==> config.mk <==
export PLATFORM = ihp-sg13g2
export DESIGN_NAME = usb_reg_fe_sync_flat
export DESIGN_NICKNAME = d
export VERILOG_FILES = /design/src/rtl/usb_reg_fe_sync_pkg.sv /design/src/rtl/usb_reg_fe_sync_if.sv /design/src/rtl/usb_reg_fe_sync_strobe_sync.sv /design/src/rtl/usb_reg_fe_sync.sv /design/src/flat_wrapper.sv
export SDC_FILE = /design/constraint.sdc
export NUM_CORES = 1
export LEC_CHECK = 0
export ABC_CLOCK_PERIOD_IN_PS = 1800
export BUFFER_PORTS_ARGS = -buffer_cell sg13g2_buf_4
export CAP_MARGIN = 20
export CORE_MARGIN = 20
export CORE_UTILIZATION = 57
export CTS_BUF_LIST = sg13g2_buf_4 sg13g2_buf_8
export DETAILED_ROUTE_END_ITERATION = 8
export PLACE_DENSITY = 0.88
export REMOVE_ABC_BUFFERS = 1
export SLEW_MARGIN = 20
export SYNTH_ARGS = -nofsm -noshare
export SYNTH_HDL_FRONTEND = slang
export SYNTH_SLANG_ARGS = --single-unit
==> constraint.sdc <==
create_clock -name usb_clk -period 1.8 [get_ports usb_clk]
set_input_delay 0.18 -clock usb_clk [delete_from_list [all_inputs] [get_ports usb_clk]]
set_output_delay 0.18 -clock usb_clk [all_outputs]
set_load 0.02 [all_outputs]
==> src/rtl/usb_reg_fe_sync_pkg.sv <==
// Shared definitions for the CW305 host-bus front end: FSM encodings, access decode
// and host address-field split helpers.
`ifndef USB_REG_FE_SYNC_PKG_SV
`define USB_REG_FE_SYNC_PKG_SV

`define FE_ADDR_REG(addr, bc_w)     addr[(bc_w)+7:(bc_w)]
`define FE_ADDR_BYTECNT(addr, bc_w) addr[(bc_w)-1:0]

package usb_reg_fe_sync_pkg;

    localparam logic [2:0] FE_IDLE    = 3'd0;
    localparam logic [2:0] FE_RD_LAT  = 3'd1;
    localparam logic [2:0] FE_RD_HOLD = 3'd2;
    localparam logic [2:0] FE_WR_HOLD = 3'd3;
    localparam logic [2:0] FE_ABORT   = 3'd4;

    typedef enum logic [1:0] {
        FE_ACC_NONE,
        FE_ACC_READ,
        FE_ACC_WRITE,
        FE_ACC_CLASH
    } fe_acc_e;

    // Qualified strobe falls seen in the same cycle are ambiguous and become a clash.
    function automatic fe_acc_e fe_decode(input logic rd_go, input logic wr_go);
        fe_acc_e acc;
        acc = FE_ACC_NONE;
        if (rd_go && wr_go) begin
            acc = FE_ACC_CLASH;
        end else if (rd_go) begin
            acc = FE_ACC_READ;
        end else if (wr_go) begin
            acc = FE_ACC_WRITE;
        end
        return acc;
    endfunction

endpackage

`endif

==> src/rtl/usb_reg_fe_sync_if.sv <==
// Host parallel-bus and register-block interfaces used by the usb_reg_fe_sync front end.
interface usb_host_if #(
    parameter int pADDR_WIDTH = 21
);
    logic [pADDR_WIDTH-1:0] usb_addr;
    logic [7:0]             usb_din;
    logic [7:0]             usb_dout;
    logic                   usb_isout;
    logic                   usb_cen;
    logic                   usb_rdn;
    logic                   usb_wrn;

    modport master (
        output usb_addr, usb_din, usb_cen, usb_rdn, usb_wrn,
        input  usb_dout, usb_isout
    );

    modport slave (
        input  usb_addr, usb_din, usb_cen, usb_rdn, usb_wrn,
        output usb_dout, usb_isout
    );
endinterface

interface usb_reg_if #(
    parameter int pBYTECNT_SIZE = 7
);
    logic [7:0]               reg_address;
    logic [pBYTECNT_SIZE-1:0] reg_bytecnt;
    logic [7:0]               write_data;
    logic [7:0]               read_data;
    logic                     reg_read;
    logic                     reg_write;

    modport master (
        output reg_address, reg_bytecnt, write_data, reg_read, reg_write,
        input  read_data
    );

    modport slave (
        input  reg_address, reg_bytecnt, write_data, reg_read, reg_write,
        output read_data
    );
endinterface

==> src/rtl/usb_reg_fe_sync_strobe_sync.sv <==
// Multi-stage synchronizer with falling/rising edge detect for one asynchronous host strobe.
// Edges are reported only after the strobe has been observed at its idle level since reset.
module usb_strobe_sync
    import usb_reg_fe_sync_pkg::*;
#(
    parameter int   pSYNC_STAGES = 2,
    parameter logic pRESET_VAL   = 1'b1
) (
    input  logic clk,
    input  logic rst,
    input  logic din,
    output logic sync,
    output logic fall,
    output logic rise
);

    logic [pSYNC_STAGES-1:0] chain_q, chain_d;
    logic [pSYNC_STAGES-1:0] fill_q, fill_d;
    logic                    prev_q, prev_d;
    logic                    armed_q, armed_d;

    // fill_q tracks which chain stages hold real samples rather than reset values,
    // so a strobe held active through reset cannot masquerade as a fresh edge.
    always_comb begin
        chain_d = {chain_q[pSYNC_STAGES-2:0], din};
        fill_d  = {fill_q[pSYNC_STAGES-2:0], 1'b1};
        prev_d  = chain_q[pSYNC_STAGES-1];
        armed_d = armed_q | (fill_q[pSYNC_STAGES-1] & (chain_q[pSYNC_STAGES-1] == pRESET_VAL));
    end

    always_ff @(posedge clk) begin
        if (rst) begin
            chain_q <= {pSYNC_STAGES{pRESET_VAL}};
            fill_q  <= '0;
            prev_q  <= pRESET_VAL;
            armed_q <= 1'b0;
        end else begin
            chain_q <= chain_d;
            fill_q  <= fill_d;
            prev_q  <= prev_d;
            armed_q <= armed_d;
        end
    end

    assign sync = chain_q[pSYNC_STAGES-1];
    assign fall = armed_q & prev_q & ~sync;
    assign rise = armed_q & ~prev_q & sync;

endmodule

==> src/rtl/usb_reg_fe_sync.sv <==
// CW305 host parallel bus to usb_clk register interface: one register access per
// qualified host strobe, read data returned on usb_dout while usb_rdn is held low.
module usb_reg_fe_sync
    import usb_reg_fe_sync_pkg::*;
#(
    parameter int pBYTECNT_SIZE = 7,
    parameter int pADDR_WIDTH   = 21,
    parameter int pREAD_LATENCY = 1,
    parameter int pSYNC_STAGES  = 2
) (
    input  logic      usb_clk,
    input  logic      fpga_reset,
    usb_host_if.slave host,
    usb_reg_if.master regs,
    output logic      proto_err
);

    localparam int CNT_W = (pREAD_LATENCY > 0) ? $clog2(pREAD_LATENCY + 1) : 1;

    logic cen_s, rdn_s, wrn_s;
    logic cen_fall, cen_rise, rd_fall, rd_rise, wr_fall, wr_rise;
    logic rd_go, wr_go;
    logic sync_unused;

    logic [2:0]               state_q, state_d;
    logic [CNT_W-1:0]         cnt_q, cnt_d;
    logic                     rd_rise_seen_q, rd_rise_seen_d;
    logic [7:0]               reg_address_q, reg_address_d;
    logic [pBYTECNT_SIZE-1:0] reg_bytecnt_q, reg_bytecnt_d;
    logic [7:0]               write_data_q, write_data_d;
    logic [7:0]               usb_dout_q, usb_dout_d;
    logic                     usb_isout_q, usb_isout_d;
    logic                     reg_read_q, reg_read_d;
    logic                     reg_write_q, reg_write_d;
    logic                     proto_err_q, proto_err_d;

    usb_strobe_sync #(.pSYNC_STAGES(pSYNC_STAGES), .pRESET_VAL(1'b1)) u_cen_sync (
        .clk(usb_clk), .rst(fpga_reset), .din(host.usb_cen),
        .sync(cen_s), .fall(cen_fall), .rise(cen_rise)
    );

    usb_strobe_sync #(.pSYNC_STAGES(pSYNC_STAGES), .pRESET_VAL(1'b1)) u_rdn_sync (
        .clk(usb_clk), .rst(fpga_reset), .din(host.usb_rdn),
        .sync(rdn_s), .fall(rd_fall), .rise(rd_rise)
    );

    usb_strobe_sync #(.pSYNC_STAGES(pSYNC_STAGES), .pRESET_VAL(1'b1)) u_wrn_sync (
        .clk(usb_clk), .rst(fpga_reset), .din(host.usb_wrn),
        .sync(wrn_s), .fall(wr_fall), .rise(wr_rise)
    );

    // Chip-enable is used as a level only; address bits above the register field are don't-care.
    assign sync_unused = ^{cen_fall, cen_rise, host.usb_addr};

    assign rd_go = rd_fall & ~cen_s;
    assign wr_go = wr_fall & ~cen_s;

    always_comb begin
        state_d        = state_q;
        cnt_d          = cnt_q;
        rd_rise_seen_d = rd_rise_seen_q;
        reg_address_d  = reg_address_q;
        reg_bytecnt_d  = reg_bytecnt_q;
        write_data_d   = write_data_q;
        usb_dout_d     = usb_dout_q;
        usb_isout_d    = usb_isout_q;
        reg_read_d     = 1'b0;
        reg_write_d    = 1'b0;
        proto_err_d    = proto_err_q;

        case (state_q)
            FE_IDLE: begin
                case (fe_decode(rd_go, wr_go))
                    FE_ACC_CLASH: begin
                        proto_err_d = 1'b1;
                        state_d     = FE_ABORT;
                    end
                    FE_ACC_READ: begin
                        reg_address_d  = `FE_ADDR_REG(host.usb_addr, pBYTECNT_SIZE);
                        reg_bytecnt_d  = `FE_ADDR_BYTECNT(host.usb_addr, pBYTECNT_SIZE);
                        reg_read_d     = 1'b1;
                        usb_isout_d    = 1'b1;
                        cnt_d          = CNT_W'(pREAD_LATENCY);
                        rd_rise_seen_d = 1'b0;
                        state_d        = FE_RD_LAT;
                    end
                    FE_ACC_WRITE: begin
                        reg_address_d = `FE_ADDR_REG(host.usb_addr, pBYTECNT_SIZE);
                        reg_bytecnt_d = `FE_ADDR_BYTECNT(host.usb_addr, pBYTECNT_SIZE);
                        write_data_d  = host.usb_din;
                        reg_write_d   = 1'b1;
                        state_d       = FE_WR_HOLD;
                    end
                    default: ;
                endcase
            end

            // An early rdn release is remembered so the capture still completes first.
            FE_RD_LAT: begin
                if (rd_go || wr_go) proto_err_d = 1'b1;
                if (rd_rise) rd_rise_seen_d = 1'b1;
                if (cnt_q == '0) begin
                    usb_dout_d = regs.read_data;
                    if (rd_rise_seen_q || rd_rise) begin
                        usb_isout_d = 1'b0;
                        state_d     = FE_IDLE;
                    end else begin
                        state_d = FE_RD_HOLD;
                    end
                end else begin
                    cnt_d = cnt_q - 1'b1;
                end
            end

            FE_RD_HOLD: begin
                if (rd_go || wr_go) proto_err_d = 1'b1;
                if (rd_rise) begin
                    usb_isout_d = 1'b0;
                    state_d     = FE_IDLE;
                end
            end

            FE_WR_HOLD: begin
                if (rd_go || wr_go) proto_err_d = 1'b1;
                if (wr_rise) state_d = FE_IDLE;
            end

            FE_ABORT: begin
                if (rd_go || wr_go) proto_err_d = 1'b1;
                if (rdn_s && wrn_s) state_d = FE_IDLE;
            end

            default: begin
                usb_isout_d = 1'b0;
                state_d     = FE_IDLE;
            end
        endcase
    end

    always_ff @(posedge usb_clk) begin
        if (fpga_reset) begin
            state_q        <= FE_IDLE;
            cnt_q          <= '0;
            rd_rise_seen_q <= 1'b0;
            reg_address_q  <= '0;
            reg_bytecnt_q  <= '0;
            write_data_q   <= '0;
            usb_dout_q     <= '0;
            usb_isout_q    <= 1'b0;
            reg_read_q     <= 1'b0;
            reg_write_q    <= 1'b0;
            proto_err_q    <= 1'b0;
        end else begin
            state_q        <= state_d;
            cnt_q          <= cnt_d;
            rd_rise_seen_q <= rd_rise_seen_d;
            reg_address_q  <= reg_address_d;
            reg_bytecnt_q  <= reg_bytecnt_d;
            write_data_q   <= write_data_d;
            usb_dout_q     <= usb_dout_d;
            usb_isout_q    <= usb_isout_d;
            reg_read_q     <= reg_read_d;
            reg_write_q    <= reg_write_d;
            proto_err_q    <= proto_err_d;
        end
    end

    assign regs.reg_address = reg_address_q;
    assign regs.reg_bytecnt = reg_bytecnt_q;
    assign regs.write_data  = write_data_q;
    assign regs.reg_read    = reg_read_q;
    assign regs.reg_write   = reg_write_q;
    assign host.usb_dout    = usb_dout_q;
    assign host.usb_isout   = usb_isout_q;
    assign proto_err        = proto_err_q;

endmodule

==> src/flat_wrapper.sv <==
// flat-port wrapper written by rule: the top's interface ports become plain ports
module usb_reg_fe_sync_flat import usb_reg_fe_sync_pkg::*;
#(
    parameter int pBYTECNT_SIZE = 7,
    parameter int pADDR_WIDTH   = 21,
    parameter int pREAD_LATENCY = 1,
    parameter int pSYNC_STAGES  = 2
)
  (usb_clk, fpga_reset, proto_err, host_usb_addr, host_usb_din, host_usb_cen, host_usb_rdn, host_usb_wrn, host_usb_dout, host_usb_isout, regs_reg_address, regs_reg_bytecnt, regs_write_data, regs_reg_read, regs_reg_write, regs_read_data);
  usb_host_if #(.pADDR_WIDTH(pADDR_WIDTH)) host_i ();
  usb_reg_if #(.pBYTECNT_SIZE(pBYTECNT_SIZE)) regs_i ();
  input  logic usb_clk;
  input  logic fpga_reset;
  output logic proto_err;
  input wire logic [$bits(host_i.usb_addr)-1:0] host_usb_addr;
  input wire logic [$bits(host_i.usb_din)-1:0] host_usb_din;
  input wire logic [$bits(host_i.usb_cen)-1:0] host_usb_cen;
  input wire logic [$bits(host_i.usb_rdn)-1:0] host_usb_rdn;
  input wire logic [$bits(host_i.usb_wrn)-1:0] host_usb_wrn;
  output wire logic [$bits(host_i.usb_dout)-1:0] host_usb_dout;
  output wire logic [$bits(host_i.usb_isout)-1:0] host_usb_isout;
  output wire logic [$bits(regs_i.reg_address)-1:0] regs_reg_address;
  output wire logic [$bits(regs_i.reg_bytecnt)-1:0] regs_reg_bytecnt;
  output wire logic [$bits(regs_i.write_data)-1:0] regs_write_data;
  output wire logic [$bits(regs_i.reg_read)-1:0] regs_reg_read;
  output wire logic [$bits(regs_i.reg_write)-1:0] regs_reg_write;
  input wire logic [$bits(regs_i.read_data)-1:0] regs_read_data;
  assign host_i.usb_addr = host_usb_addr;
  assign host_i.usb_din = host_usb_din;
  assign host_i.usb_cen = host_usb_cen;
  assign host_i.usb_rdn = host_usb_rdn;
  assign host_i.usb_wrn = host_usb_wrn;
  assign host_usb_dout = host_i.usb_dout;
  assign host_usb_isout = host_i.usb_isout;
  assign regs_reg_address = regs_i.reg_address;
  assign regs_reg_bytecnt = regs_i.reg_bytecnt;
  assign regs_write_data = regs_i.write_data;
  assign regs_reg_read = regs_i.reg_read;
  assign regs_reg_write = regs_i.reg_write;
  assign regs_i.read_data = regs_read_data;
  usb_reg_fe_sync #(.pBYTECNT_SIZE(pBYTECNT_SIZE), .pADDR_WIDTH(pADDR_WIDTH), .pREAD_LATENCY(pREAD_LATENCY), .pSYNC_STAGES(pSYNC_STAGES)) u_core (.usb_clk(usb_clk), .fpga_reset(fpga_reset), .host(host_i), .regs(regs_i), .proto_err(proto_err));
endmodule
=== Word-level counts from Yosys, hierarchy flattened ===
Cells that the tools add are included.

* Output and inout bits: 35
* Register bits after elaboration: 54
* Word-level logic and storage cells: 109

* Add/subtract/negate cells: 1
* Bitwise logic cells: 22
* Reductions and logical operators: 19
* Multiplexer cells: 28
* Equality and inequality tests: 17

{| class="wikitable"
|+ Operator list
! operator !! count
|-
| $pmux W3 S5 || 1
|-
| $mux W1 || 13
|-
| $and A1 B1 Y1 || 12
|-
| $mux W3 || 4
|-
| $mux W2 || 5
|-
| $ne A2 B1 Y1 const B || 5
|-
| $reduce_and A5 Y1 || 2
|-
| $pmux W3 S3 || 1
|-
| $ne A2 B2 Y1 const B || 4
|-
| $not A1 Y1 || 8
|-
| $reduce_and A2 Y1 || 4
|-
| $eq A3 B2 Y1 const B || 2
|-
| $pmux W1 S2 || 3
|-
| $reduce_and A3 Y1 || 2
|-
| $reduce_or A2 Y1 || 3
|-
| $eq A2 B2 Y1 const B || 2
|-
| $ne A4 B4 Y1 const B || 1
|-
| $pmux W1 S4 || 1
|-
| $reduce_bool A2 Y1 || 2
|-
| $reduce_or A4 Y1 || 1
|-
| $eq A3 B1 Y1 const B || 1
|-
| $eq A3 B3 Y1 const B || 1
|-
| $logic_not A3 Y1 || 1
|-
| $eq A2 B1 Y1 const B || 1
|-
| other kinds (4) || 7
|}

=== Depth between registers and ports, before layout ===
Gate-level depths: netlist of run 1.

* Depth after elaboration: 10
* Depth in mapped cells: 7
* Mapped depth without buffers: 5

=== By module ===
Synthesis of run 1 repeated with hierarchy kept, for this count alone.

* Cells, all modules: 258
* Area, all modules: 4610.4 um^2

{| class="wikitable"
|+ Modules (own cells, without submodules)
! module !! area an instance (um^2) !! cells each !! sequential area each (um^2) !! times used
|-
| usb_reg_fe_sync || 3385.6 || 204 || 1959.6 || 1
|-
| usb_strobe_sync || 408.2 || 18 || 293.9 || 3
|}

=== Worst setup path after synthesis of run 1 ===
OpenSTA, ideal clock, no wires.

* Kind: reg-to-reg
* Start: reg u_core.u_wrn_sync.chain_q[1]
* End: reg u_core.reg_address_q[4] (netlist: u_core.regs.reg_address[4])
* Arrival: 964 ps
* Path buffers: 2
* Setup time: 126 ps
* Setup slack: 710 ps
* Data required time: 1674 ps
* Cell stages (with the launch flop): 8
* Cell sequence: dfrbpq_1 > nor2_2 > and3_1 > buf_8 > xnor2_1 > buf_8 > nand3_1 > a21oi_1

* Longest elaborated chain between the ends: 10
* Elaborated cells between the ends (all ways): 12
* Those cells by class: eq/ne: 2; mux: 4; bitwise: 3; reduce/logical: 3

{| class="wikitable"
|+ RTL lines
! element !! line !! source
|-
| from (decl) || usb_reg_fe_sync_strobe_sync.sv:17 || <nowiki>logic [pSYNC_STAGES-1:0] chain_q, chain_d;</nowiki>
|-
| from (signal assigned) || usb_reg_fe_sync_strobe_sync.sv:33 || <nowiki>chain_q <= {pSYNC_STAGES{pRESET_VAL}};</nowiki>
|-
| from (signal assigned) || usb_reg_fe_sync_strobe_sync.sv:38 || <nowiki>chain_q <= chain_d;</nowiki>
|-
| $not A1 Y1 * || usb_reg_fe_sync_strobe_sync.sv:46 || <nowiki>assign fall = armed_q & prev_q & ~sync;</nowiki>
|-
| $and A1 B1 Y1 * || usb_reg_fe_sync_strobe_sync.sv:46 ||
|-
| $and A1 B1 Y1 * || usb_reg_fe_sync.sv:56 || <nowiki>assign wr_go = wr_fall & ~cen_s;</nowiki>
|-
| $mux W2 || usb_reg_fe_sync_pkg.sv:32 || <nowiki>end else if (wr_go) begin</nowiki>
|-
| $mux W2 || usb_reg_fe_sync_pkg.sv:30 || <nowiki>end else if (rd_go) begin</nowiki>
|-
| $mux W2 * || usb_reg_fe_sync_pkg.sv:28 || <nowiki>if (rd_go && wr_go) begin</nowiki>
|-
| $mux W2 * || usb_reg_fe_sync.sv:71 || <nowiki>case (state_q)</nowiki>
|-
| $eq A2 B1 Y1 / $eq A2 B2 Y1 (equally long branches) || usb_reg_fe_sync.sv:73 || <nowiki>case (fe_decode(rd_go, wr_go))</nowiki>
|-
| $reduce_or A2 Y1 (no source line) * || -- ||
|-
| $reduce_and A2 Y1 (no source line) * || -- ||
|-
| to (signal assigned) || usb_reg_fe_sync.sv:157 || <nowiki>reg_address_q <= reg_address_d;</nowiki>
|-
| to (decl) || usb_reg_fe_sync.sv:28 || <nowiki>logic [7:0] reg_address_q, reg_address_d;</nowiki>
|}

Every way passes the cells marked *; elsewhere a longest branch is shown, timed or not. The select of a mux whose other input is x is not followed.
A chain may end at the register's enable or synchronous reset.

=== Worst setup path in the final report of run 1 ===
* Start: reg u_core.u_wrn_sync.chain_q[1]
* End: reg u_core.reg_address_q[5] (netlist: u_core.regs.reg_address[5])

Same word-level chain as after synthesis.

==> impl_results.md, run 1 <==
- Pre-Repair DR Iteration Count: 4
- Clk root buf: buf_4
- Cell variety after synth: 26
- Post-layout util: 79.3%
- Top Family by Delay on Critical Path: buffers and inverters
- Cell depth of the worst flop-to-flop path: 7
- Reg-to-reg critical path startpoint: u_core.u_wrn_sync.chain_q[1]$_SDFF_PP1_
- Element type at the critical path end: flop
- Worst hold margin: roughly 0.097 ns
- Hold buffer count at CTS: 0
- Reg clk slew, reported paths: 0.05 ns
- Antenna-violating nets left: 0
- Final Power: roughly 2.1 mW
- Largest net degree at the start of global routing: 9
- VDD IR max: 3490 uV
- Die area: about 16000 um2
- Reg-to-reg endpoint: u_core.regs.reg_address[5]$_SDFFE_PP0P_
- Vias per Instance: 5.34
- Synthesis Warnings: 1
- Hold Fails Final Rpt: 0
- Buffers on Ports: 70
- Placed Area: approximately 5500 um2
- Antenna Cells: 0
- Min-delay src: fpga_reset
- Status: finished clean
- Post-CTS Setup Inserts: 0
- Share of layout cells above drive strength 1: between 20% and 30%
- Setup TNS: 0 ns
- Cell Count, Final, Fillers Out: 373
- Fill cells: just under 300
- GRT Util Overall: around 7.8%
- Pre-CTS setup slack: 0.458 ns
- Period utilization: about three quarters
- Most frequent cell on the critical path: buf_1
- Syn_area_per_cell: around 18 um2
- P&R area growth vs syn: 33.2%
- Worst-margin pin slew: between 0.3 and 0.4 ns
- Cell Area, Synth: 4280 um2
- Initial antenna violation count: 0
- DRC violations left: 0
- Most frequent cells in the layout: buf_4, dfrbpq_1, tiehi
- Cell area after layout: 5700 um2
- Setup ws final: between 0.4 and 0.5 ns
- Die height: about 130 um
- Critical Path RT: around 1.9 ns
- CP bufs+invs: 2
- Slowest Stage Delay on Critical Path: roughly 0.23 ns
- First-pass GRT wire length: 13.7 mm
- Max-slew violations: 0
- Hold Path Depth: 2
- Initial Util: 59.5%
- CP startpoint kind: flop
- Clock latency on the worst-skew pair: approximately 0.23 ns
- CP cell instances: nor2_2, and3_1, xnor2_1, buf_1, buf_1, o21ai_1, a21oi_1
- Critical path arrival: 1.49 ns
- Post-Route WL: 8.59 mm
- Pwr dens: ~370 nW/um2
- Top-level I/O count: 77
- # rows: 22
- CTS Sinks: 52
- Die X: between 100 and 150 um
- CTS Buf Count: 9
- Sequential share of the synthesized area: around three fifths
- Rel. slew slack: between 80 and 90%
- # resized after CTS: 0
- Max-fanout violation count: 0
- CP Max Fanout: 8
- H-tree levels: 3
- Min-Delay Endpoint: u_core.host.usb_dout[4]$_SDFFE_PP0P_
- DRT iter0 DRCs: roughly 150
- Commonest non-fill, non-tap cell in the layout: buf_4
- Post-Syn Instances: 237
- Skew final: 0.00679 ns
- CTS tree: built
- Max-cap violations: 0
- Min-delay worst type: in -> reg
- #FFs+latches synth: 52
- Nets@finish: between 400 and 500
- Cells after DPL: 360
- Post-DR wirelength/cell: around 23 um
- GR Overflow Total: 0
- Vias in the first global route: around 2100
- Synth Flop Type: dfrbpq_1
- Via Count: approximately 2000
- RSZ-0062 raised after global routing: false
- R2R Setup Slk: slightly above 0.4 ns
- Tap Cells: 0
- Maximum root-to-sink buffer count: 2
- Minimum clock period: 1.38 ns
- Routability cong.: approximately 0.55
- Area of the core: between 7000 and 8000 um2
- Fmax: between 700 and 800 MHz
- Leakage: 132 nW
- WS Path Type: reg -> reg
- HPWL Detailed: roughly 7 mm
- # setup viols final: 0
- Max stage delay cell, worst path: and3_1
## per-layer routing
| metal | track usage, % | routed length, um | vias up |
|---|---|---|---|
| Metal3 | 11.3 | 3620 | 50 |
| Metal5 | 0 | 0 | - |
| Metal4 | 0.298 | 264 | 0 |
| Metal1 | - | - | 1066 |
| Metal2 | 20.7 | 4700 | 876 |
## where the power goes
group / switching (mW) / internal (mW)
clock network: 0.246 / 0.191
registers: 0.00627 / 1.55
logic: 0.0388 / 0.0464
## cell usage after synthesis, types with 3 or more instances
cell | n | area [um2]
dfrbpq_1 | 52 | 2550
nand2_1 | 39 | 283
a21oi_1 | 38 | 345
nand3_1 | 22 | 200
o21ai_1 | 19 | 172
nor2_1 | 13 | 94.3
or2_1 | 9 | 81.6
buf_1 | 7 | 50.8
buf_8 | 7 | 165
inv_1 | 5 | 27.2
a21o_1 | 3 | 38.1
buf_4 | 3 | 43.5
## cell type report
| cell class | count | area, um2 | share of cell area [%] |
|---|---|---|---|
| Inverter | 5 | 27.2 | 0.478 |
| Clock buffer | 9 | 131 | 2.29 |
| Clock inverter | 4 | 21.8 | 0.382 |
| Sequential cell | 52 | 2550 | 44.7 |
| Tie cell | 52 | 377 | 6.62 |
| Timing Repair Buffer | 89 | 1160 | 20.3 |
| Multi-Input combinational cell | 162 | 1440 | 25.2 |
## how the worst max path moves through the flow
stage                                            start  cells past startpoint  slack, ns                                       to
2_1_floorplan           u_core.state_q[0]$_SDFFE_PP0P_                      5       0.32   u_core.regs.write_data[0]$_SDFFE_PP0P_
3_3_place_gp   u_core.u_rdn_sync.chain_q[1]$_SDFF_PP1_                      7       0.51  u_core.regs.reg_bytecnt[2]$_SDFFE_PP0P_
3_5_place_dp   u_core.u_wrn_sync.chain_q[1]$_SDFF_PP1_                      7       0.46  u_core.regs.reg_address[4]$_SDFFE_PP0P_
4_1_cts        u_core.u_wrn_sync.chain_q[1]$_SDFF_PP1_                      6       0.42  u_core.regs.reg_bytecnt[4]$_SDFFE_PP0P_
5_1_grt        u_core.u_wrn_sync.chain_q[1]$_SDFF_PP1_                      7       0.28  u_core.regs.reg_address[5]$_SDFFE_PP0P_
6_report       u_core.u_wrn_sync.chain_q[1]$_SDFF_PP1_                      7       0.42  u_core.regs.reg_address[5]$_SDFFE_PP0P_
## registers in the layout, indices dropped and copies added, names as in the netlist
signal and flops:
u_core.u_rdn_sync.chain_q 2, u_core.u_wrn_sync.armed_q 1, u_core.regs.reg_read 1, u_core.u_wrn_sync.chain_q 2, u_core.proto_err 1, u_core.u_rdn_sync.armed_q 1
u_core.u_rdn_sync.fill_q 2, u_core.regs.reg_write 1, u_core.u_cen_sync.chain_q 2, u_core.u_rdn_sync.prev_q 1, u_core.host.usb_dout 8, u_core.rd_rise_seen_q 1
u_core.u_wrn_sync.prev_q 1, u_core.regs.reg_address 8, u_core.regs.write_data 8, u_core.regs.reg_bytecnt 7, u_core.host.usb_isout 1, u_core.cnt_q 1
u_core.state_q 3
## kinds of logic after synthesis
group | synth area share, %
and+or+nand+nor | 18.7
AOI/OAI and AO/OA | 14.2
DFF | 59.5
buffers and inverters | 6.70
other | 0.170
xor gates and xnor gates | 0.679
No activity file was read; power rests on OpenSTA's default activity.
==> run 2, diff against run 1 <==
--- a/config.mk
+++ b/config.mk
@@ -5,14 +5,15 @@
 export SDC_FILE = /design/constraint.sdc
 export NUM_CORES = 1
 export LEC_CHECK = 0
-export ABC_CLOCK_PERIOD_IN_PS = 1800
+export ABC_AREA = 1
+export ABC_CLOCK_PERIOD_IN_PS = 1200
 export BUFFER_PORTS_ARGS = -buffer_cell sg13g2_buf_4
 export CAP_MARGIN = 20
 export CORE_MARGIN = 20
-export CORE_UTILIZATION = 57
+export CORE_UTILIZATION = 48
 export CTS_BUF_LIST = sg13g2_buf_4 sg13g2_buf_8
 export DETAILED_ROUTE_END_ITERATION = 8
-export PLACE_DENSITY = 0.88
+export PLACE_DENSITY = 0.79
 export REMOVE_ABC_BUFFERS = 1
 export SLEW_MARGIN = 20
 export SYNTH_ARGS = -nofsm -noshare
==> constraint.sdc (replaced) <==
create_clock -name usb_clk -period 1.2 [get_ports usb_clk]
set_input_delay 0.12 -clock usb_clk [delete_from_list [all_inputs] [get_ports usb_clk]]
set_output_delay 0.12 -clock usb_clk [all_outputs]
set_load 0.02 [all_outputs]
==> impl_results.md, run 2 <==
- CP startpoint kind: flop
- Synth Flop Type: dfrbpq_1
- VDD IR max: 8000 uV (+130%)
- Area of the core: 8670 um2 (+21%)
- Max-slew violations: 0 (unchanged)
- GRT Util Overall: 6.15% (-1.6 points)
- Synthesis Warnings: 1 (unchanged)
- P&R area growth vs syn: 37.2%
- Buffers on Ports: 70 (unchanged)
- Rel. slew slack: 91.2% (+4.5 points)
- Sequential share of the synthesized area: 57.9% (-1.6 points)
- Hold Fails Final Rpt: 0 (unchanged)
- Cell variety after synth: 22 (-15%)
- HPWL Detailed: 6.55 mm (-6.6%)
- Metal3 wire length: 3.46 mm (-4.4%)
- Post-layout util: 69.6% (-9.7 points)
- Cell Area, Synth: 4400 um2 (+2.8%)
- Fill cells: 435 (+46%)
- Minimum clock period: 1.10 ns (-0.284 ns)
- R2R Setup Slk: 0.1 ns (-0.32 ns)
- # setup viols final: 0 (unchanged)
- Critical Path RT: 1.31 ns (-0.60 ns)
- Min-delay worst type: in -> reg
- WS Path Type: reg -> reg
- Top-count cell post-synth: nor2_1
- CTS tree: built
- Commonest non-fill, non-tap cell in the layout: buf_4
- Status: finished clean
- Max-cap violations: 0 (unchanged)
- Period utilization: 91.7% (+15 points)
- DRT iter0 DRCs: 49 (-67%)
- First-pass GRT wire length: 12.3 mm (-10%)
- Post-DR wirelength/cell: 19.3 um (-16%)
- Metal4 routed WL: 47 um (-82%)
- Largest area contributor in the netlist: dfrbpq_1
- Die X: 136 um (+7.2%)
- Clk root buf: buf_4
- Initial Util: 50.8% (-8.8 points)
- Antenna Cells: 0 (unchanged)
- Most frequent cells in the layout: buf_4, nor2_1, dfrbpq_1, tiehi, inv_1
- CP Max Fanout: 7 (-1)
- Skew final: 0.00784 ns (+0.00105 ns)
- Nets@finish: 457 (+11%)
- Top-level I/O count: 77 (unchanged)
- Seq. cell area: 2550 um2 (unchanged)
- Clock latency on the worst-skew pair: 0.23 ns (about the same)
- Vias per Instance: 4.72 (-12%)
- Syn_area_per_cell: 16.3 um2 (-9.8%)
- Die height: 136 um (+7.2%)
- Maximum root-to-sink buffer count: 2 (unchanged)
- Critical path arrival: 1.21 ns (-0.28 ns)
- H-tree levels: 3 (unchanged)
- Synth cell count leaders: nor2_1, dfrbpq_1, inv_1
- Worst hold margin: 0.0446 ns (-0.0526 ns)
- Hold buffer count at CTS: 0 (unchanged)
- #FFs+latches synth: 52 (unchanged)
- Synth top area cells: dfrbpq_1, nor2_1, nand2_1, a21oi_1, nor3_2
- Share of layout cells above drive strength 1: 25.2% (+2.9 points)
- CTS Sinks: 52 (unchanged)
- GR Overflow Total: 0 (unchanged)
- Reg clk slew, reported paths: 0.05 ns (about the same)
- Area occupied by multi-input gates: 1500 um2 (+4.2%)
- Max-fanout violation count: 0 (unchanged)
- Pre-Repair DR Iteration Count: 4 (unchanged)
- Pwr dens: 695 nW/um2 (+90%)
- Post-Syn Instances: 270 (+14%)
- Initial antenna violation count: 0 (unchanged)
- # resized after CTS: 0 (unchanged)
- CTS Buf Count: 9 (unchanged)
- Die area: 18400 um2 (+15%)
- Post-Route WL: 8.06 mm (-6.1%)
- Largest net degree at the start of global routing: 9 (unchanged)
- Element type at the critical path end: flop
- Vias in the first global route: 2022 (-4.4%)
- Routability cong.: 0.506 (-7.9%)
- DRC violations left: 0 (unchanged)
- Antenna-violating nets left: 0 (unchanged)
- Wire length on Metal2: 4.55 mm (-3.2%)
- RSZ-0062 raised after global routing: true
- Tap Cells: 0 (unchanged)
- Via Count: 1969 (-1.2%)
- Worst-margin pin slew: 0.222 ns (-0.113 ns)
- Fmax: 909 MHz (+26%)
- Top cell type's share of synthesized area: 57.9% (-1.6 points)
- # rows: 24 (+9.1%)
- Leakage: 201 nW (+52%)
## run 2: cell count changes after synthesis, moves of 3 or more
cell,change
inv_1,+26
a21o_1,-3
nand2b_1,+6
nor3_2,+10
nor2_1,+42
or2_1,-9
nor3_1,+7
buf_8,-4
nand3_1,-14
nor2b_1,+4
a21oi_1,-15
nand2_1,-9
nand2_2,+3
o21ai_1,-3
## run 2: stage by stage
| stage | TNS (ns) | setup WS (ns) | instance area, um2 | power, mW | std cells |
|---|---|---|---|---|---|
| after floorplan | 0 | 0.121 | 4610 | 3.21 | 308 |
| after global placement | 0 | 0.0894 | 5820 | 3.54 | 398 |
| after detailed placement | 0 | 0.0488 | 5820 | 3.56 | 398 |
| after CTS | 0 | 0.0155 | 5970 | 4.20 | 411 |
| after global routing | -0.0465 | -0.0308 | 6030 | 4.39 | 417 |
| final | 0 | 0.0997 | 6030 | 4.19 | 417 |
## run 2: layout make-up
type	count	share of cell area (%)
Sequential cell	52	42.2
Multi-Input combinational cell	171	24.8
Timing Repair Buffer	96	21.1
Tie cell	52	6.25
Inverter	33	3.10
Clock buffer	9	2.16
Clock inverter	4	0.361
## run 2: layer usage
| layer | share of wire (%) | track usage [%] | vias to the layer above |
|---|---|---|---|
| Metal1 | - | - | 1130 |
| Metal2 | 56 | 16.1 | 831 |
| Metal3 | 43 | 9.28 | 8 |
| Metal4 | 0.58 | 0 | 0 |
| Metal5 | 0 | 0 | - |
## run 2: final timing paths
| check | startpoint | endpoint | cells after the start |
|---|---|---|---|
| worst max-delay path | u_core.u_wrn_sync.armed_q$_SDFF_PP0_ | u_core.regs.write_data[1]$_SDFFE_PP0P_ | 10 |
| worst min-delay path | host_usb_din[2] | u_core.regs.write_data[2]$_SDFFE_PP0P_ | 3 |
| worst max register to register | u_core.u_wrn_sync.armed_q$_SDFF_PP0_ | u_core.regs.write_data[1]$_SDFFE_PP0P_ | 10 |
| worst min register to register | u_core.u_rdn_sync.chain_q[0]$_SDFF_PP1_ | u_core.u_rdn_sync.chain_q[1]$_SDFF_PP1_ | 1 |
## run 2: where the power goes
group	total, mW	internal [mW]	switching (mW)
registers	2.63	2.54	0.0929
logic	0.919	0.420	0.498
clock network	0.642	0.286	0.355
total	4.19	3.25	0.946
## run 2: kinds of logic after synthesis
| logic type | share of synthesized area [%] |
|---|---|
| buf+inv | 7.88 |
| compound gates | 8.37 |
| other cells | 0.165 |
| simple gates | 25.7 |
| flops | 57.9 |
## run 2: worst max-delay path, cell delays in order, from the launching register on
cell and delay, ns:
dfrbpq_1 0.20, nand2_1 0.06, inv_1 0.05, nand2_2 0.08
inv_1 0.08, nand2_2 0.07, nor2_2 0.09, buf_8 0.10
buf_1 0.10, o21ai_1 0.08, a21oi_1 0.07
## run 2: timing repair
action | 4_1_cts | 5_1_grt
setup buffers | 0 | 6
hold endpoints to repair | 0 | 0
endpoints found under the setup margin | 0 | 14
==> run 3, diff against run 2 <==
==> constraint.sdc (replaced) <==
create_clock -name usb_clk -period 1.2 [get_ports usb_clk]
set_input_delay 0.18 -clock usb_clk [delete_from_list [all_inputs] [get_ports usb_clk]]
set_output_delay 0.18 -clock usb_clk [all_outputs]
set_load 0.02 [all_outputs]
==> impl_results.md, run 3 (synthesis results as in run 2) <==
- Status: finished clean
- Leakage: 202 nW (+0.36%)
- Seq pwr share: 62.7% (about the same)
- Clk pwr share: 15.4% (about the same)
- Wire length on Metal2: 4.68 mm (+2.9%)
- Pre-Repair DR Iteration Count: 4 (unchanged)
- Max-cap violations: 0 (unchanged)
- Routability cong.: 0.509 (+0.59%)
- GR Overflow Total: 0 (unchanged)
- RSZ-0062 raised after global routing: true
- Min-delay worst type: in -> reg
- Min-delay src: host_usb_cen
- Placed Area: 5820 um2 (unchanged)
- Max-fanout violation count: 0 (unchanged)
- Sw Share: 22.7% (+0.097 points)
- Minimum clock period: 1.11 ns (+0.0115 ns)
- Clk root buf: buf_4
- Metal3 wire length: 3.36 mm (-2.9%)
- Via Count: 1957 (-0.61%)
- CP cell instances: nor2_1, inv_1, nor2_1, a21oi_2, nand2_2, buf_1, buf_1, nor2_1, nor3_2
- Hold buffer count at CTS: 0 (unchanged)
- H-tree levels: 3 (unchanged)
- Metal4 routed WL: 124 um (+160%)
- Clock latency on the worst-skew pair: 0.23 ns (about the same)
- Die height: 136 um (unchanged)
- Most frequent cells in the layout: buf_4, nor2_1, dfrbpq_1, tiehi, inv_1
- VDD IR max: 6920 uV (-14%)
- CP bufs+invs: 3 (-1)
- Pint: 3.24 mW (about the same)
- Die area: 18400 um2 (unchanged)
- CP Max Fanout: 6 (-1)
- DRC violations left: 0 (unchanged)
- Tap Cells: 0 (unchanged)
- CP startpoint kind: flop
- Vias in the first global route: 1975 (-2.3%)
- Slowest Stage Delay on Critical Path: 0.21 ns (about the same)
- GRT Util Overall: 6.33% (+0.19 points)
- Fill cells: 431 (-0.92%)
- Maximum root-to-sink buffer count: 2 (unchanged)
- Cell Count, Final, Fillers Out: 420 (+0.72%)
- CTS Buf Count: 9 (unchanged)
- WS Path Type: reg -> reg
- Worst-margin pin slew: 0.190 ns (-0.0317 ns)
- Vias per Instance: 4.66 (-1.3%)
- Post-Route WL: 8.17 mm (+1.4%)
- Net Switching: 0.951 mW (+0.54%)
- Nets@finish: 460 (+0.66%)
- Die X: 136 um (unchanged)
- Commonest non-fill, non-tap cell in the layout: buf_4
- Largest net degree at the start of global routing: 9 (unchanged)
- Element type at the critical path end: flop
- HPWL Detailed: 6.62 mm (+1.1%)
- Combinational share of power: 21.9% (about the same)
- Post-layout util: 69.8% (+0.13 points)
- Max-slew violations: 0 (unchanged)
- Worst setup path startpoint: u_core.u_rdn_sync.chain_q[1]$_SDFF_PP1_
- Buffers on Ports: 70 (unchanged)
- Reg clk slew, reported paths: 0.05 ns (about the same)
- Pwr dens: 694 nW/um2 (about the same)
- Cell area after layout: 6050 um2 (+0.18%)
- First-pass GRT wire length: 12.5 mm (+1.4%)
- Post-DR wirelength/cell: 19.5 um (+0.63%)
- Critical path arrival: 1.22 ns (about the same)
- Area of the core: 8670 um2 (unchanged)
- Top-level I/O count: 77 (unchanged)
- Reg-to-reg critical path startpoint: u_core.u_rdn_sync.chain_q[1]$_SDFF_PP1_
- Fmax: 900 MHz (-1.0%)
- Antenna-violating nets left: 0 (unchanged)
- Hold Fails Final Rpt: 0 (unchanged)
- Period utilization: 92.6% (+0.95 points)
- # setup viols final: 0 (unchanged)
- CTS tree: built
- DRT iter0 DRCs: 68 (+39%)
- # rows: 24 (unchanged)
- Skew final: 0.00608 ns (-0.00176 ns)
- Share of layout cells above drive strength 1: 25.5% (+0.30 points)
- Most frequent cell on the critical path: nor2_1
- Initial Util: 50.8% (unchanged)
- Rel. slew slack: 92.4% (+1.3 points)
- Cells after DPL: 398 (unchanged)
- P&R area growth vs syn: 37.5%
- CTS Sinks: 52 (unchanged)
- Top Family by Delay on Critical Path: simple AND/OR/NAND/NOR gates
- Max stage delay cell, worst path: dfrbpq_1
- Antenna Cells: 0 (unchanged)
- Critical Path RT: 1.31 ns (about the same)
- Initial antenna violation count: 0 (unchanged)
-- run 3: worst paths after layout --
kind	to	slack, ns	cells after the start
max	u_core.regs.reg_bytecnt[4]$_SDFFE_PP0P_	0.09	9
min	u_core.u_cen_sync.chain_q[0]$_SDFF_PP1_	0.11	2
max reg2reg	u_core.regs.reg_bytecnt[4]$_SDFFE_PP0P_	0.09	9
min reg2reg	u_core.u_rdn_sync.chain_q[1]$_SDFF_PP1_	0.27	1
-- run 3: worst reg2reg max path, stage delays in order, from the launching register on --
cell and delay [ns]:
dfrbpq_1 0.21, nor2_1 0.10, inv_1 0.05, nor2_1 0.13
a21oi_2 0.10, nand2_2 0.09, buf_1 0.10, buf_1 0.09
nor2_1 0.05, nor3_2 0.08
-- run 3: area by class of cell --
cell class	instances	area [um2]	area share, %
Inverter	33	189	3.12
Tie cell	52	377	6.24
Sequential cell	52	2550	42.1
Clock inverter	4	21.8	0.360
Clock buffer	9	131	2.16
Multi-Input combinational cell	171	1500	24.8
Timing Repair Buffer	99	1280	21.2
-- run 3: per-stage QoR --
| step | TNS, ns | hold WS (ns) | power, mW | setup slack (ns) |
|---|---|---|---|---|
| 4_1_cts | 0 | 0.0942 | 4.21 | 0.0121 |
| 3_3_place_gp | 0 | 0.247 | 3.54 | 0.0993 |
| 5_1_grt | -0.0535 | 0.0753 | 4.40 | -0.0163 |
| 6_report | 0 | 0.107 | 4.20 | 0.0883 |
| 2_1_floorplan | 0 | 0.233 | 3.21 | 0.121 |
| 3_5_place_dp | 0 | 0.255 | 3.56 | 0.0516 |
-- run 3: power by group through the flow --
stage | combinational, mW | sequential, mW | clock [mW]
after floorplan | 0.516 | 2.69 | 0
after global placement | 0.876 | 2.66 | 0
after detailed placement | 0.892 | 2.67 | 0
after CTS | 0.900 | 2.63 | 0.678
after global routing | 1.02 | 2.64 | 0.734
final | 0.919 | 2.63 | 0.646
-- run 3: timing repair --
item,4_1_cts,5_1_grt
gates resized for setup,0,3
endpoints found under the setup margin,0,18
setup buffers,0,9
-- run 3: layer usage --
layer / part of all wire (%) / global-route usage (%)
Metal5: 0 / 0
Metal4: 1.5 / 0
Metal3: 41 / 9.34
Metal2: 57 / 16.9
